--- config.mk ---
export PLATFORM = asap7
export DESIGN_NAME = dma_transfer_ctrl
export DESIGN_NICKNAME = d
export VERILOG_FILES = /design/src/rtl/dma_ctrl_pkg.sv /design/src/rtl/dma_transfer_ctrl_addr_count.sv /design/src/rtl/dma_transfer_ctrl.sv
export SDC_FILE = /design/constraint.sdc
export NUM_CORES = 1
export LEC_CHECK = 0
export BUFFER_PORTS_ARGS = -buffer_cell BUFx2_ASAP7_75t_R
export CAP_MARGIN = 30
export CORE_ASPECT_RATIO = 1.2
export CORE_MARGIN = 1.2
export CORE_UTILIZATION = 50
export CORNER = WC
export DETAILED_ROUTE_END_ITERATION = 8
export PLACE_DENSITY = 0.87
export SLEW_MARGIN = 20
export SYNTH_ARGS = -nofsm -noshare
export SYNTH_HDL_FRONTEND = slang
export SYNTH_SLANG_ARGS = --single-unit
export TNS_END_PERCENT = 10
--- constraint.sdc ---
# times in ps, capacitances in fF
create_clock -name CLK -period 520 [get_ports CLK]
set_input_delay 52 -clock CLK [delete_from_list [all_inputs] [get_ports CLK]]
set_output_delay 52 -clock CLK [all_outputs]
set_load 10 [all_outputs]
--- src/rtl/dma_ctrl_pkg.sv ---
// Shared encodings for the DMA transfer controller:
// state codes, mode/type enums and modeReg field positions.
package dma_ctrl_pkg;

  localparam logic [2:0] ST_SI = 3'd0;
  localparam logic [2:0] ST_S0 = 3'd1;
  localparam logic [2:0] ST_S1 = 3'd2;
  localparam logic [2:0] ST_S2 = 3'd3;
  localparam logic [2:0] ST_S3 = 3'd4;
  localparam logic [2:0] ST_SW = 3'd5;
  localparam logic [2:0] ST_S4 = 3'd6;
  localparam logic [2:0] ST_SC = 3'd7;

  typedef enum logic [1:0] {
    XM_DEMAND  = 2'b00,
    XM_SINGLE  = 2'b01,
    XM_BLOCK   = 2'b10,
    XM_CASCADE = 2'b11
  } xfer_mode_e;

  typedef enum logic [1:0] {
    XT_VERIFY = 2'b00,
    XT_WRITE  = 2'b01,
    XT_READ   = 2'b10,
    XT_RSVD   = 2'b11
  } xfer_type_e;

  localparam int MODE_HI  = 5;
  localparam int MODE_LO  = 4;
  localparam int MODE_DEC = 3;
  localparam int MODE_AI  = 2;
  localparam int TYPE_HI  = 1;
  localparam int TYPE_LO  = 0;

endpackage

--- src/rtl/dma_transfer_ctrl_addr_count.sv ---
// Latched address/count for the active service: stepping, TC and
// upper-address change flags, and autoinit write-back selection.
module dma_addr_count (
  input  logic        CLK,
  input  logic        RESET,
  input  logic        i_load,
  input  logic        i_step,
  input  logic        i_dec,
  input  logic        i_autoinit,
  input  logic        i_term,
  input  logic [15:0] i_curAddr,
  input  logic [15:0] i_curCount,
  input  logic [15:0] i_baseAddr,
  input  logic [15:0] i_baseCount,
  output logic [15:0] o_addr,
  output logic [15:0] o_wbAddr,
  output logic [15:0] o_wbCount,
  output logic        o_tcNow,
  output logic        o_tc,
  output logic        o_upChg
);

  logic [15:0] r_addr;
  logic [15:0] r_count;
  logic [15:0] r_baseAddr;
  logic [15:0] r_baseCount;
  logic        r_tc;
  logic        r_upChg;
  logic [15:0] w_addrNext;

  assign w_addrNext = i_dec ? r_addr - 16'd1 : r_addr + 16'd1;

  always_ff @(posedge CLK) begin
    if (RESET) begin
      r_addr      <= '0;
      r_count     <= '0;
      r_baseAddr  <= '0;
      r_baseCount <= '0;
      r_tc        <= 1'b0;
      r_upChg     <= 1'b0;
    end else if (i_load) begin
      r_addr      <= i_curAddr;
      r_count     <= i_curCount;
      r_baseAddr  <= i_baseAddr;
      r_baseCount <= i_baseCount;
      r_tc        <= 1'b0;
      r_upChg     <= 1'b0;
    end else if (i_step) begin
      r_addr  <= w_addrNext;
      r_count <= r_count - 16'd1;
      r_tc    <= (r_count == 16'd0);
      r_upChg <= (w_addrNext[15:8] != r_addr[15:8]);
    end
  end

  // Autoinit reloads only when the service is terminating.
  assign o_wbAddr  = (i_term && i_autoinit) ? r_baseAddr : r_addr;
  assign o_wbCount = (i_term && i_autoinit) ? r_baseCount : r_count;
  assign o_addr    = r_addr;
  assign o_tcNow   = (r_count == 16'd0);
  assign o_tc      = r_tc;
  assign o_upChg   = r_upChg;

endmodule

--- src/rtl/dma_transfer_ctrl.sv ---
// 8237-style transfer sequencer for one granted channel: HRQ/DACK,
// address phase, bus strobes, stepping and register write-back.
module dma_transfer_ctrl
  import dma_ctrl_pkg::*;
(
  input  logic        CLK,
  input  logic        RESET,
  input  logic        reqValid,
  input  logic [1:0]  reqCh,
  input  logic        dreqHeld,
  input  logic        HLDA,
  input  logic        READY,
  input  logic        EOP_in_n,
  input  logic [5:0]  modeReg,
  input  logic [15:0] curAddr,
  input  logic [15:0] curCount,
  input  logic [15:0] baseAddr,
  input  logic [15:0] baseCount,
  output logic        HRQ,
  output logic        dackValid,
  output logic [1:0]  dackCh,
  output logic        AEN,
  output logic        ADSTB,
  output logic [15:0] addrOut,
  output logic        MEMR_n,
  output logic        MEMW_n,
  output logic        IOR_n,
  output logic        IOW_n,
  output logic        EOP_out_n,
  output logic        wbValid,
  output logic [1:0]  wbCh,
  output logic [15:0] wbAddr,
  output logic [15:0] wbCount,
  output logic        tcSet,
  output logic        serviceDone
);

  logic [2:0]  r_state;
  logic [1:0]  r_ch;
  logic [5:0]  r_mode;
  logic        r_term;
  logic        r_hrq, r_dack, r_aen, r_adstb;
  logic [1:0]  r_dackCh, r_wbCh;
  logic [15:0] r_addrOut, r_wbAddr, r_wbCount;
  logic        r_memr, r_memw, r_ior, r_iow, r_eopOut;
  logic        r_wbValid, r_tcSet, r_done;

  logic [2:0]  w_nstate;
  logic        w_load, w_step;
  logic        w_eopHit, w_inXfer, w_term, w_end;
  logic        w_dackN, w_aenN, w_rdCmd, w_wrCmd;
  logic        w_fromXfer, w_fromCasc, w_newAddr;
  logic [15:0] w_addr, w_wbAddr, w_wbCount;
  logic        w_tcNow, w_tc, w_upChg;
  xfer_mode_e  w_mode;
  xfer_type_e  w_type;

  assign w_mode = xfer_mode_e'(r_mode[MODE_HI:MODE_LO]);
  assign w_type = xfer_type_e'(r_mode[TYPE_HI:TYPE_LO]);

  dma_addr_count u_ac (
    .CLK        (CLK),
    .RESET      (RESET),
    .i_load     (w_load),
    .i_step     (w_step),
    .i_dec      (r_mode[MODE_DEC]),
    .i_autoinit (r_mode[MODE_AI]),
    .i_term     (w_term),
    .i_curAddr  (curAddr),
    .i_curCount (curCount),
    .i_baseAddr (baseAddr),
    .i_baseCount(baseCount),
    .o_addr     (w_addr),
    .o_wbAddr   (w_wbAddr),
    .o_wbCount  (w_wbCount),
    .o_tcNow    (w_tcNow),
    .o_tc       (w_tc),
    .o_upChg    (w_upChg)
  );

  assign w_inXfer = r_state inside {ST_S1, ST_S2, ST_S3, ST_SW, ST_S4};
  assign w_eopHit = !EOP_in_n && (r_state inside {ST_S2, ST_S3, ST_SW});
  // Lost HLDA, external EOP and TC all end the service after S4.
  assign w_term = r_term || w_tc || !HLDA;
  assign w_end  = w_term || (w_mode == XM_SINGLE) ||
                  ((w_mode == XM_DEMAND) && !dreqHeld);

  always_comb begin
    w_nstate = r_state;
    w_load   = 1'b0;
    w_step   = 1'b0;
    case (r_state)
      ST_SI: begin
        if (reqValid) begin
          w_nstate = ST_S0;
          w_load   = 1'b1;
        end
      end
      ST_S0: begin
        if (HLDA)
          w_nstate = (w_mode == XM_CASCADE) ? ST_SC : ST_S1;
      end
      ST_SC: if (!dreqHeld) w_nstate = ST_SI;
      ST_S1: w_nstate = ST_S2;
      ST_S2: w_nstate = ST_S3;
      ST_S3, ST_SW: begin
        if (READY) begin
          w_nstate = ST_S4;
          w_step   = 1'b1;
        end else begin
          w_nstate = ST_SW;
        end
      end
      ST_S4: begin
        if (w_end)        w_nstate = ST_SI;
        else if (w_upChg) w_nstate = ST_S1;
        else              w_nstate = ST_S2;
      end
      default: w_nstate = ST_SI;
    endcase
  end

  assign w_dackN = w_nstate inside {ST_S1, ST_S2, ST_S3, ST_SW, ST_S4, ST_SC};
  assign w_aenN  = w_nstate inside {ST_S1, ST_S2, ST_S3, ST_SW, ST_S4};
  assign w_rdCmd = w_nstate inside {ST_S2, ST_S3, ST_SW};
  assign w_wrCmd = w_nstate inside {ST_S3, ST_SW};
  assign w_fromXfer = (r_state == ST_S4) && (w_nstate == ST_SI);
  assign w_fromCasc = (r_state == ST_SC) && (w_nstate == ST_SI);
  assign w_newAddr  = (w_nstate == ST_S1) ||
                      ((r_state == ST_S4) && (w_nstate == ST_S2));

  always_ff @(posedge CLK) begin
    if (RESET) begin
      r_state <= ST_SI;
      r_ch    <= '0;
      r_mode  <= '0;
      r_term  <= 1'b0;
    end else begin
      r_state <= w_nstate;
      if (w_load) begin
        r_ch   <= reqCh;
        r_mode <= modeReg;
        r_term <= 1'b0;
      end else if (w_eopHit || (w_inXfer && !HLDA)) begin
        r_term <= 1'b1;
      end
    end
  end

  always_ff @(posedge CLK) begin
    if (RESET) begin
      r_hrq     <= 1'b0;
      r_dack    <= 1'b0;
      r_dackCh  <= '0;
      r_aen     <= 1'b0;
      r_adstb   <= 1'b0;
      r_addrOut <= '0;
      r_memr    <= 1'b1;
      r_memw    <= 1'b1;
      r_ior     <= 1'b1;
      r_iow     <= 1'b1;
      r_eopOut  <= 1'b1;
      r_wbValid <= 1'b0;
      r_wbCh    <= '0;
      r_wbAddr  <= '0;
      r_wbCount <= '0;
      r_tcSet   <= 1'b0;
      r_done    <= 1'b0;
    end else begin
      r_hrq    <= (w_nstate != ST_SI);
      r_dack   <= w_dackN;
      r_dackCh <= w_dackN ? r_ch : 2'd0;
      r_aen    <= w_aenN;
      r_adstb  <= (w_nstate == ST_S1);
      if (w_newAddr)             r_addrOut <= w_addr;
      else if (w_nstate == ST_SI) r_addrOut <= '0;
      r_memr   <= !(w_rdCmd && (w_type == XT_READ));
      r_ior    <= !(w_rdCmd && (w_type == XT_WRITE));
      r_iow    <= !(w_wrCmd && (w_type == XT_READ));
      r_memw   <= !(w_wrCmd && (w_type == XT_WRITE));
      r_eopOut <= !((w_nstate == ST_S4) && w_tcNow);
      r_wbValid <= w_fromXfer;
      r_tcSet   <= w_fromXfer && w_tc;
      r_done    <= w_fromXfer || w_fromCasc;
      if (w_fromXfer) begin
        r_wbCh    <= r_ch;
        r_wbAddr  <= w_wbAddr;
        r_wbCount <= w_wbCount;
      end
    end
  end

  assign HRQ         = r_hrq;
  assign dackValid   = r_dack;
  assign dackCh      = r_dackCh;
  assign AEN         = r_aen;
  assign ADSTB       = r_adstb;
  assign addrOut     = r_addrOut;
  assign MEMR_n      = r_memr;
  assign MEMW_n      = r_memw;
  assign IOR_n       = r_ior;
  assign IOW_n       = r_iow;
  assign EOP_out_n   = r_eopOut;
  assign wbValid     = r_wbValid;
  assign wbCh        = r_wbCh;
  assign wbAddr      = r_wbAddr;
  assign wbCount     = r_wbCount;
  assign tcSet       = r_tcSet;
  assign serviceDone = r_done;

endmodule

== Word level (Yosys, flattened, before mapping) ==
Index checks and enable logic that the tools add are counted.
Cells by class
  add/sub/neg operators: 3
  eq/ne operators: 18
  muxes and demuxes: 21
  bitwise logic cells: 1
  reductions and logical operators: 44
Operator list (number)
  $mux W16: 9
  $sub A16 B1 Y16 const B: 2
  $eq A3 B3 Y1 const B: 8
  $pmux W3 S7: 1
  $add A16 B1 Y16 const B: 1
  $logic_not A16 Y1: 1
  $logic_and A1 B1 Y1: 13
  $eq A3 B2 Y1 const B: 4
  $mux W3: 4
  $reduce_bool A5 Y1: 2
  $reduce_bool A3 Y1: 3
  $logic_not A1 Y1: 8
  $ne A8 B8 Y1: 1
  $logic_or A1 B1 Y1: 7
  $logic_not A3 Y1: 2
  $reduce_bool A2 Y1: 3
  $reduce_bool A6 Y1: 1
  $reduce_or A2 Y1: 3
  $mux W1: 5
  $eq A2 B1 Y1 const B: 2
  $eq A2 B2 Y1 const B: 2
  $mux W2: 2
  $eq A3 B1 Y1 const B: 1
  $logic_not A2 Y1: 1
  $not A1 Y1: 1
Word-level totals
  bits in registers: 142
  input port bits: 79
  output and inout port bits: 64
  word-level logic and storage cells: 114

== Logic depth before layout (Yosys ltp) ==
Gate-level depths: netlist of run 1.
  depth after elaboration: 10
  depth in mapped cells: 9
  mapped depth without buffers: 8

== Modules after synthesis ==
Synthesis of run 1 repeated with hierarchy kept, for this count alone.
Unflattened totals
  cells, all modules: 1061
  area total of the unflattened synthesis: 127.517 um2
Modules (own cells, without submodules)
  dma_addr_count: instances 1, cells an instance 553, area an instance 66.485 um2, sequential area each 19.246 um2
  dma_transfer_ctrl: instances 1, cells an instance 508, area an instance 61.032 um2, sequential area each 22.162 um2

== Least setup slack after synthesis of run 1 ==
Ideal clock, no wire load.
  kind: register to register
  start: register r_mode[3]
  end: register u_ac.r_upChg (netlist: u_ac.o_upChg)
  setup time: 27.6 ps
  data arrival time: 525.0 ps
  data required time: 492.4 ps
  path slack: -32.5 ps
  stages on the path, launching flop included: 10
  path buffers: 2
  period minus slack after synthesis: 552.5 ps
  path through: DFFHQNx1 INVx1 BUFx2 FAx1 AND4x1 AND4x1 AO21x1 OR2x2 OA211x2 BUFx2
On the way
  cells in the longest elaborated chain, start to end: 2
Ends and longest elaborated chain
  start: declaration: line dma_transfer_ctrl.sv:40  | logic [5:0] r_mode;
  start signal: assignment: line dma_transfer_ctrl.sv:142  | r_mode <= modeReg;
  $mux W16: line dma_transfer_ctrl_addr_count.sv:31  | assign w_addrNext = i_dec ? r_addr - 16'd1 : r_addr + 16'd1;
  $ne A8 B8 Y1: line dma_transfer_ctrl_addr_count.sv:52  | r_upChg <= (w_addrNext[15:8] != r_addr[15:8]);
  end signal: assignment: line dma_transfer_ctrl_addr_count.sv:52
  end: declaration: line dma_transfer_ctrl_addr_count.sv:28  | logic r_upChg;
Every way passes these cells.
A chain may end at the register's enable or synchronous reset.

== Worst setup path in the final report of run 1 ==
  start: register r_state[0]
  end: register r_wbAddr[7] (netlist: wbAddr[7])
On the way
  cells in the longest elaborated chain, start to end: 5
  elaborated cells on any way between the ends: 15
  classes of those cells: 7 x eq/ne; 4 x mux; 4 x reduce/logical
Ends and longest elaborated chain
  start: declaration: line dma_transfer_ctrl.sv:38  | logic [2:0] r_state;
  start signal: assignment: line dma_transfer_ctrl.sv:139  | r_state <= w_nstate;
  $eq A3 B3 Y1: line dma_transfer_ctrl.sv:92  | case (r_state)
  $reduce_or A2 Y1: line dma_transfer_ctrl.sv:92
  $pmux W3 S7: line dma_transfer_ctrl.sv:92
  $logic_not A3 Y1: line dma_transfer_ctrl.sv:127  | assign w_fromXfer = (r_state == ST_S4) && (w_nstate == ST_SI);
  $logic_and A1 B1 Y1 *: line dma_transfer_ctrl.sv:127
  end signal: assignment: line dma_transfer_ctrl.sv:187  | r_wbAddr <= w_wbAddr;
  end: declaration: line dma_transfer_ctrl.sv:44  | logic [15:0] r_addrOut, r_wbAddr, r_wbCount;
Mark *: on every way between the ends. The rest lies on a longest branch, timed or not.

==> metrics.csv, run 1 <==
metric;value;unit
clock period minus worst slack;510.3;ps
I/O pin total;143;
final setup fails;0;
M2 Use GR;20.79;%
biggest area consumer among synthesized cells;DFFHQNx1;
r2r startpoint;r_state[0];
first-pass GRT wire length;4025;µm
Post-DP HPWL;1801;µm
antenna viol nets, final;0;
die area;301.8;µm²
maximum vdd drop;2730;µV
Final Hold Slack;5.383;ps
Min-Delay Path Class;input pin to register;
vias per std cell;7.304;
port bufs;142;
FF-to-FF End;wbAddr[7];
Data arrival, critical path;614;ps
Starting DRT DRC Count;245;
Final Slew Violations;0;
Seq/Total Area, Yosys;36.98;%
ys flop type;DFFHQNx1;
dpl cell area;119.9;µm²
cell area after synthesis;112.0;µm²
GR Overflow Total;0;
Placer Congestion;0.5686;
fin worst setup slack;9.718;ps
Worst setup SP type;register;
final hold violations;0;
fmax;1.960;GHz
period utilization;98.13;%
clock transition at the registers of the reported paths;23;ps
CP Launch Point;r_state[0];
Design Area, Final;134.1;µm²
Die Span Y;18.79;µm
# rows;60;
Rel. slew slack;35.75;%
final wirelength;2666;µm
most frequent cells in the layout;BUFx2 (268), DFFHQNx1 (141), INVx1 (111), OA211x2 (82), NAND2x1 (76);
Most Used Layer, Global Route;M3;
total placed cells including tap cells;1098;
Remaining DRCs;0;
ys async rst share;0;%
Tightest Pin Transition;205.6;ps
Initial Utilization;50.79;%
power consumption;825.4;µW
setup TNS;0;ps
fin nets;1179;
share of Yosys cell area claimed by the top area cell type;36.98;%
GR Layer Usage M4;3.164;%
setup slack, reg-to-reg;10;ps
# clock sinks;142;
Filler cells;1020;
pre-CTS WS;-5.906;ps
main area contributors after synthesis;DFFHQNx1 (37%), OA211x2 (8.5%), BUFx2 (7.4%);
synth unique cells;40;
status;finished, final reports clean;
CORE AREA;220.5;µm²
DR vias;8998;
max cap viols;0;
Global Route Usage Sum;10.29;%
Clk Latency, worst-skew pair;127;ps
# diodes;0;
drt pass-1 iters;4;
crit path kind;register to register;
Layout area overhead;19.81;%
share of layout cells above drive strength 1;49.10;%
Syn Inst Count;917;
CTS Buf Count;17;
critical-path maximum fanout;35;
M3 Resource Use GR;22.84;%
wire per inst;2.164;µm
Final Non-Filler Cells;1232;
CTS tree;built;
Root Buffer;BUFx4;
Synthesized Nets;997;
Final Skew;10.38;ps
vias in the first global route;8170;
synthesis warning total;1;
H-tree Lvls;4;
Max Root-Sink Buffers;2;
pwr dens;6154;nW/µm²
Worst Setup EP;wbAddr[7];
Req. time, crit path;623;ps
CP endpoint kind;register;
Avg Inst Size Synth;0.1221;µm²
commonest non-fill, non-tap cell in the layout;BUFx2;
Die X;16.06;µm
reg2reg path depth;8;
count of state elements after synthesis;142;
Leakage;1813;nW
utilization after layout;60.85;%
pin count of the biggest net entering global routing;63;
-- flip-flops by register name, indices dropped and copies added (netlist names), 2 cells and up --
name / cells
addrOut: 16
u_ac.o_addr: 16
u_ac.r_baseAddr: 16
u_ac.r_baseCount: 16
u_ac.r_count: 16
wbAddr: 16
wbCount: 16
r_mode: 6
r_state: 3
dackCh: 2
r_ch: 2
wbCh: 2
-- metal layers --
metal	routed length, µm	part of all wire, %
M7	0	0
M6	0	0
M5	104	3.9
M4	270	10
M3	1439	54
M2	852	32
-- how the worst min path moves through the flow --
stage                              from              endpoint  depth (start not counted)
after detailed placement        r_ch[1]             dackCh[1]                          1
after global routing      baseCount[13]  u_ac.r_baseCount[13]                          3
after CTS                  baseCount[6]   u_ac.r_baseCount[6]                          3
final                     baseCount[13]  u_ac.r_baseCount[13]                          3
after floorplan             curAddr[11]       u_ac.o_addr[11]                          1
after global placement           r_term                r_term                          1
-- power by group --
| group | leakage (nW) | total (mW) | switching (mW) | internal, mW |
|---|---|---|---|---|
| registers | 380 | 0.310 | 0.0197 | 0.290 |
| clock network | 137 | 0.305 | 0.106 | 0.199 |
| logic | 1300 | 0.211 | 0.112 | 0.0975 |
-- worst max-delay path, cell delays in order (launching register included) --
cell	delay, ps
DFFHQNx1	89
BUFx2	56
INVx1	38
NAND2x1	34
OA211x2	46
AND5x1	63
BUFx5	56
OA211x2	54
OA21x2	33
-- layout make-up --
cell class | count | area, µm² | area share, %
multi-input combinational | 543 | 56.40 | 42.04
sequential | 142 | 41.42 | 30.88
timing repair buffer | 282 | 21.23 | 15.83
clock buffer | 26 | 6.051 | 4.511
inverter | 113 | 4.986 | 3.717
tap | 120 | 3.499 | 2.609
clock inverter | 6 | 0.5540 | 0.4130
-- cells in the mapped netlist, types with 13 or more instances --
| library cell | number |
|---|---|
| OR4x1 | 27 |
| AO21x1 | 26 |
| AND4x1 | 16 |
| AND3x1 | 15 |
| NAND2x1 | 76 |
| INVx1 | 113 |
| DFFHQNx1 | 142 |
| OAI21x1 | 23 |
| OR3x1 | 48 |
| NOR2x1 | 26 |
| OA21x2 | 74 |
| BUFx2 | 113 |
| AND2x2 | 44 |
| OA211x2 | 82 |
| AO32x1 | 13 |
-- logic make-up after synthesis --
family / Yosys count / share of synthesized area [%]
AOI/OAI and AO/OA: 246 / 24.63
and+or+nand+nor: 282 / 23.58
adders and majority gates: 1 / 0.1823
buffers and inverters: 233 / 12.74
xor gates and xnor gates: 13 / 1.888
DFF: 142 / 36.98
-- what timing repair did --
item / 4_1_cts / 5_1_grt
gates cloned: 0 / 1
setup endpoints to repair: 16 / 16
setup buffers: 2 / 0
hold endpoints to repair: 66 / 22
pin swaps: 1 / 1
hold buffers: 77 / 22
resized for setup: 0 / 1
No activity file was read; power rests on OpenSTA's default activity.
==> inputs of run 2 (changes only) <==
--- a/config.mk
+++ b/config.mk
@@ -12,6 +12,7 @@
 export CORE_UTILIZATION = 50
 export CORNER = WC
 export DETAILED_ROUTE_END_ITERATION = 8
+export MAX_ROUTING_LAYER = M5
 export PLACE_DENSITY = 0.87
 export SLEW_MARGIN = 20
 export SYNTH_ARGS = -nofsm -noshare
==> run 2 against run 1 <==
Wire length shrank 1.4%. Worst hold slack lost 0.57 ps. Combinational power is essentially flat. Core utilization shrank 0.18 points. Maximum frequency grew 0.53%. Power shrank 0.62%. First-iteration DRC count grew 35%. Cell area shrank 0.29%. Critical endpoint is now wbAddr[8]. Largest cell class unchanged.
==> metrics.csv, run 2 (synthesis results as in run 1) <==
metric;value;unit;change
Global Route Usage Sum;13.43;%;+3.1 points
wire per inst;2.135;µm;-1.3%
status;finished, final reports clean;;
Max Root-Sink Buffers;2;;unchanged
Root Buffer;BUFx4;;
crit path kind;register to register;;
Data arrival, critical path;610;ps;-3 ps
Tightest Pin Transition;202.9;ps;-2.710 ps
Remaining DRCs;0;;unchanged
Rel. slew slack;36.60;%;+0.85 points
CORE AREA;220.5;µm²;unchanged
Worst setup SP type;register;;
share of layout cells above drive strength 1;49.14;%;about the same
Clk Latency, worst-skew pair;125;ps;-2 ps
# clock sinks;142;;unchanged
area taken by multi-input logic gates;56.29;µm²;-0.18%
Min-Delay Path Class;input pin to register;;
fin nets;1178;;-0.085%
Initial Utilization;50.79;%;unchanged
port bufs;142;;unchanged
critical-path maximum fanout;35;;unchanged
period utilization;97.62;%;-0.52 points
Final Skew;7.476;ps;-2.908 ps
H-tree Lvls;4;;unchanged
first-pass GRT wire length;4019;µm;-0.15%
Req. time, crit path;623;ps;about the same
# diodes;0;;unchanged
CP endpoint kind;register;;
fmax;1.970;GHz;+0.53%
Filler cells;1060;;+3.9%
I/O pin total;143;;unchanged
final wirelength;2628;µm;-1.4%
# rows;60;;unchanged
Layout area overhead;19.46;%;
final setup fails;0;;unchanged
most frequent cells in the layout;BUFx2 (271), DFFHQNx1 (141), INVx1 (111), OA211x2 (82), NAND2x1 (76);;
CTS tree;built;;
GR Overflow Total;0;;unchanged
die area;301.8;µm²;unchanged
DR vias;8853;;-1.6%
clock transition at the registers of the reported paths;24;ps;about the same
FF+latch area;41.42;µm²;unchanged
final hold violations;0;;unchanged
commonest non-fill, non-tap cell in the layout;BUFx2;;
Final Slew Violations;0;;unchanged
pin count of the biggest net entering global routing;63;;unchanged
Leakage;1801;nW;-0.69%
maximum vdd drop;2707;µV;-0.84%
Placer Congestion;0.6409;;+13%
utilization after layout;60.67;%;-0.18 points
CTS Buf Count;17;;unchanged
clock period minus worst slack;507.6;ps;-2.680 ps
antenna viol nets, final;0;;unchanged
vias per std cell;7.192;;-1.5%
Post-DP HPWL;1804;µm;+0.18%
pwr dens;6134;nW/µm²;-0.32%
Starting DRT DRC Count;331;;+35%
drt pass-1 iters;4;;unchanged
pre-CTS WS;-0.3595;ps;+5.546 ps
setup TNS;0;ps;unchanged
fin worst setup slack;12.40;ps;+2.680 ps
Die X;16.06;µm;unchanged
Die Span Y;18.79;µm;unchanged
vias in the first global route;8135;;-0.43%
RSZ-0062 raised after global routing;false;;
max cap viols;0;;unchanged
-- run 2: cell types whose count changed in the layout (fill, tap and decap cells not counted), sizes merged --
cell  previous run  this run
AND4            18        17
BUF            308       307
INV            119       120
-- run 2: metal layers --
metal	track usage, %	wire, µm
M7	-	0
M6	-	0
M5	3.472	122
M4	2.780	266
M3	22.74	1382
M2	21.00	856
-- run 2: final timing paths --
| kind | startpoint | end | slack (ps) | cells past startpoint |
|---|---|---|---|---|
| worst max-delay path | r_state[0] | wbAddr[8] | 12 | 8 |
| worst min-delay path | baseCount[4] | u_ac.r_baseCount[4] | 5 | 3 |
| worst max register to register | r_state[0] | wbAddr[8] | 12 | 8 |
| worst min register to register | r_ch[1] | dackCh[1] | 81 | 1 |
-- run 2: what timing repair did --
action	in CTS	in global routing
resized for setup	0	1
pin swaps	1	0
setup buffers	2	0
hold endpoints to repair	60	30
endpoints found under the setup margin	16	10
hold buffers	67	30
-- run 2: power by group --
group,internal (mW),switching [mW],leakage (nW)
clock,0.197,0.106,136
combinational,0.0971,0.110,1290
sequential,0.290,0.0197,380
-- run 2: final cells by class --
type                    instances  area share, %
well taps                     120          2.616
clock inverters                 7         0.4470
multi-input cells             542          42.09
flip-flops and latches        142          30.97
repair buffers                282          15.71
inverters                     113          3.728
clock buffers                  25          4.437
-- run 2: per-stage QoR --
stage | cells | hold WS, ps | instance area, µm² | power (mW)
finish | 1231 | 4.815 | 133.7 | 0.8203
global route | 1231 | -0.008729 | 133.7 | 0.8399
CTS | 1201 | 0.01134 | 131.5 | 0.8154
detailed placement | 1100 | 85.83 | 119.8 | 0.5093
global placement | 1100 | 85.25 | 119.8 | 0.5076
floorplan | 917 | 63.45 | 112.1 | 0.4991
-- run 2: worst max-delay path, cell delays in order, from the launching register on --
cell	delay, ps
DFFHQNx1	90
BUFx2	58
INVx1	38
NAND2x1	34
OA211x2	46
AND5x1	61
BUFx5	53
OA211x2	53
OA21x2	32
==> inputs of run 3 (changes only) <==
==> constraint.sdc (replaced) <==
# times in ps, capacitances in fF
create_clock -name CLK -period 410 [get_ports CLK]
set_input_delay 41 -clock CLK [delete_from_list [all_inputs] [get_ports CLK]]
set_output_delay 41 -clock CLK [all_outputs]
set_load 10 [all_outputs]
==> run 3 against run 2 <==
The run now ends with setup timing unresolved. Flip-flop and latch count unchanged. Maximum frequency up 14%. Critical path depth increased by 1. Cell area up 6.8%. Combinational power up 54%. Sequential share of layout area is 2.0 points lower. Clock skew rose by 1.5 ps. Global-route usage up 1.1 points. Clock power grew 7.3%. Core utilization rose by 4.2 points.
==> metrics.csv, run 3 (synthesis results as in run 1) <==
metric;value;unit;change
DR vias;9452;;+6.8%
failing checks;setup timing;;
setup TNS;-1989;ps;-1989 ps
Max Root-Sink Buffers;2;;unchanged
Rel. slew slack;48.42;%;+12 points
first-pass GRT wire length;4363;µm;+8.6%
fin nets;1270;;+7.8%
pin count of the biggest net entering global routing;52;;-17%
fmax;2.238;GHz;+14%
H-tree Lvls;4;;unchanged
r2r startpoint;r_state[2];;
Req. time, crit path;527;ps;-96 ps
CORE AREA;220.5;µm²;unchanged
Final Skew;9.024;ps;+1.548 ps
Remaining DRCs;0;;unchanged
maximum vdd drop;2951;µV;+9.0%
total placed cells including tap cells;1169;;+6.3%
# rows;60;;unchanged
WL M2;921;µm;+7.6%
Die Span Y;18.79;µm;unchanged
Die X;16.06;µm;unchanged
port bufs;142;;unchanged
I/O pin total;143;;unchanged
pre-CTS WS;-39.35;ps;-38.99 ps
period utilization;109.0;%;+11 points
RSZ-0062 raised after global routing;true;;
FF-to-FF End;wbAddr[1];;
GR Overflow Total;0;;unchanged
wire per inst;2.141;µm;+0.30%
Worst setup SP type;register;;
Layout area overhead;27.63;%;
max cap viols;0;;unchanged
critical-path maximum fanout;8;;-77%
Final Hold Slack;4.238;ps;-0.5779 ps
crit path kind;register to register;;
clock transition at the registers of the reported paths;23;ps;about the same
share of layout cells above drive strength 1;53.78;%;+4.6 points
utilization after layout;64.82;%;+4.2 points
CP top delay family;simple AND/OR/NAND/NOR gates;;
commonest non-fill, non-tap cell in the layout;BUFx2;;
Worst Path Buf+Inv;3;;unchanged
most frequent cells in the layout;BUFx2 (317), DFFHQNx1 (142), INVx1 (108), OA211x2 (82), NAND2x1 (76);;
status;finished with violations;;
Worst Setup EP;wbAddr[1];;
Crit path depth;9;;+1
Final Non-Filler Cells;1323;;+7.5%
CP Launch Point;r_state[2];;
vias per std cell;7.144;;-0.66%
largest stage delay on the critical path;81;ps;-9 ps
Design Area, Final;142.9;µm²;+6.8%
Critical Path, Cell by Cell;BUFx6f > NOR2x2 > AND3x1 > AND2x2 > OR5x1 > BUFx6f > BUFx6f > AND2x2 > OA21x2;;
# diodes;0;;unchanged
final wirelength;2833;µm;+7.8%
Global Route Usage Sum;14.57;%;+1.1 points
drt pass-1 iters;4;;unchanged
Clk Latency, worst-skew pair;126;ps;about the same
critical path's slowest cell;OR5x1;;
Max Used Layer;M5;;
Top cell by count, worst path;BUFx6f;;
dpl cell area;126.7;µm²;+5.8%
Placer Congestion;0.6370;;-0.61%
CTS Buf Count;17;;unchanged
setup slack, reg-to-reg;-37;ps;-49 ps
Initial Utilization;50.79;%;unchanged
vias in the first global route;8792;;+8.1%
CP endpoint kind;register;;
M4 routed WL;270;µm;+1.5%
Leakage;1999;nW;+11%
Data arrival, critical path;564;ps;-47 ps
Post-DP HPWL;1967;µm;+9.0%
clock period minus worst slack;446.8;ps;-60.76 ps
antenna viol nets, final;0;;unchanged
final setup fails;87;;+87
pwr dens;7232;nW/µm²;+18%
CTS tree;built;;
die area;301.8;µm²;unchanged
final hold violations;0;;unchanged
Tightest Pin Transition;165.0;ps;-37.83 ps
# clock sinks;142;;unchanged
Starting DRT DRC Count;221;;-33%
Min-Delay Path Class;input pin to register;;
reg2reg path depth;9;;+1
Root Buffer;BUFx4;;
power consumption;1.033;mW;+26%
Final Slew Violations;0;;unchanged
fin worst setup slack;-36.84;ps;-49.24 ps
M3 Wirelength;1518;µm;+9.8%
## run 3: per-layer routing
layer	up-vias	global-route usage, %
M1	3656	-
M2	5009	22.89
M3	660	25.33
M4	127	2.370
M5	0	3.418
M6	0	-
M7	-	-
## run 3: timing repair
item                                    CTS  global route
hold buffers                            105             2
gates resized for setup                  26            15
pin swaps                                28             7
endpoints found under the hold margin    73             2
setup buffers                             9             1
endpoints found under the setup margin  119           117
cloned                                    5             0
## run 3: final cells by class
| type | instances | area [µm²] |
|---|---|---|
| fill | 1014 | 77.55 |
| tap | 120 | 3.499 |
| clock inverter | 10 | 0.8894 |
| timing repair buffer | 371 | 30.41 |
| sequential | 142 | 41.41 |
| inverter | 113 | 5.030 |
| clock buffer | 22 | 4.491 |
| multi-input combinational | 545 | 57.17 |
## run 3: worst min path at each step
stage	end	depth (start not counted)	startpoint
6_report	serviceDone	3	RESET
3_5_place_dp	u_ac.o_addr[11]	2	curAddr[11]
4_1_cts	u_ac.o_addr[9]	4	curAddr[9]
2_1_floorplan	u_ac.o_addr[11]	1	curAddr[11]
5_1_grt	u_ac.r_count[14]	4	curCount[14]
3_3_place_gp	u_ac.o_addr[11]	2	curAddr[11]
## run 3: worst reg2reg max path, stage by stage (launching register included)
cell	delay, ps
DFFHQNx1	80
BUFx6f	37
NOR2x2	23
AND3x1	33
AND2x2	36
OR5x1	81
BUFx6f	45
BUFx6f	37
AND2x2	31
OA21x2	36
## run 3: power breakdown
| group | total (mW) | internal [mW] | switching [mW] |
|---|---|---|---|
| combinational | 0.321 | 0.161 | 0.159 |
| sequential | 0.388 | 0.367 | 0.0208 |
| clock | 0.324 | 0.189 | 0.135 |
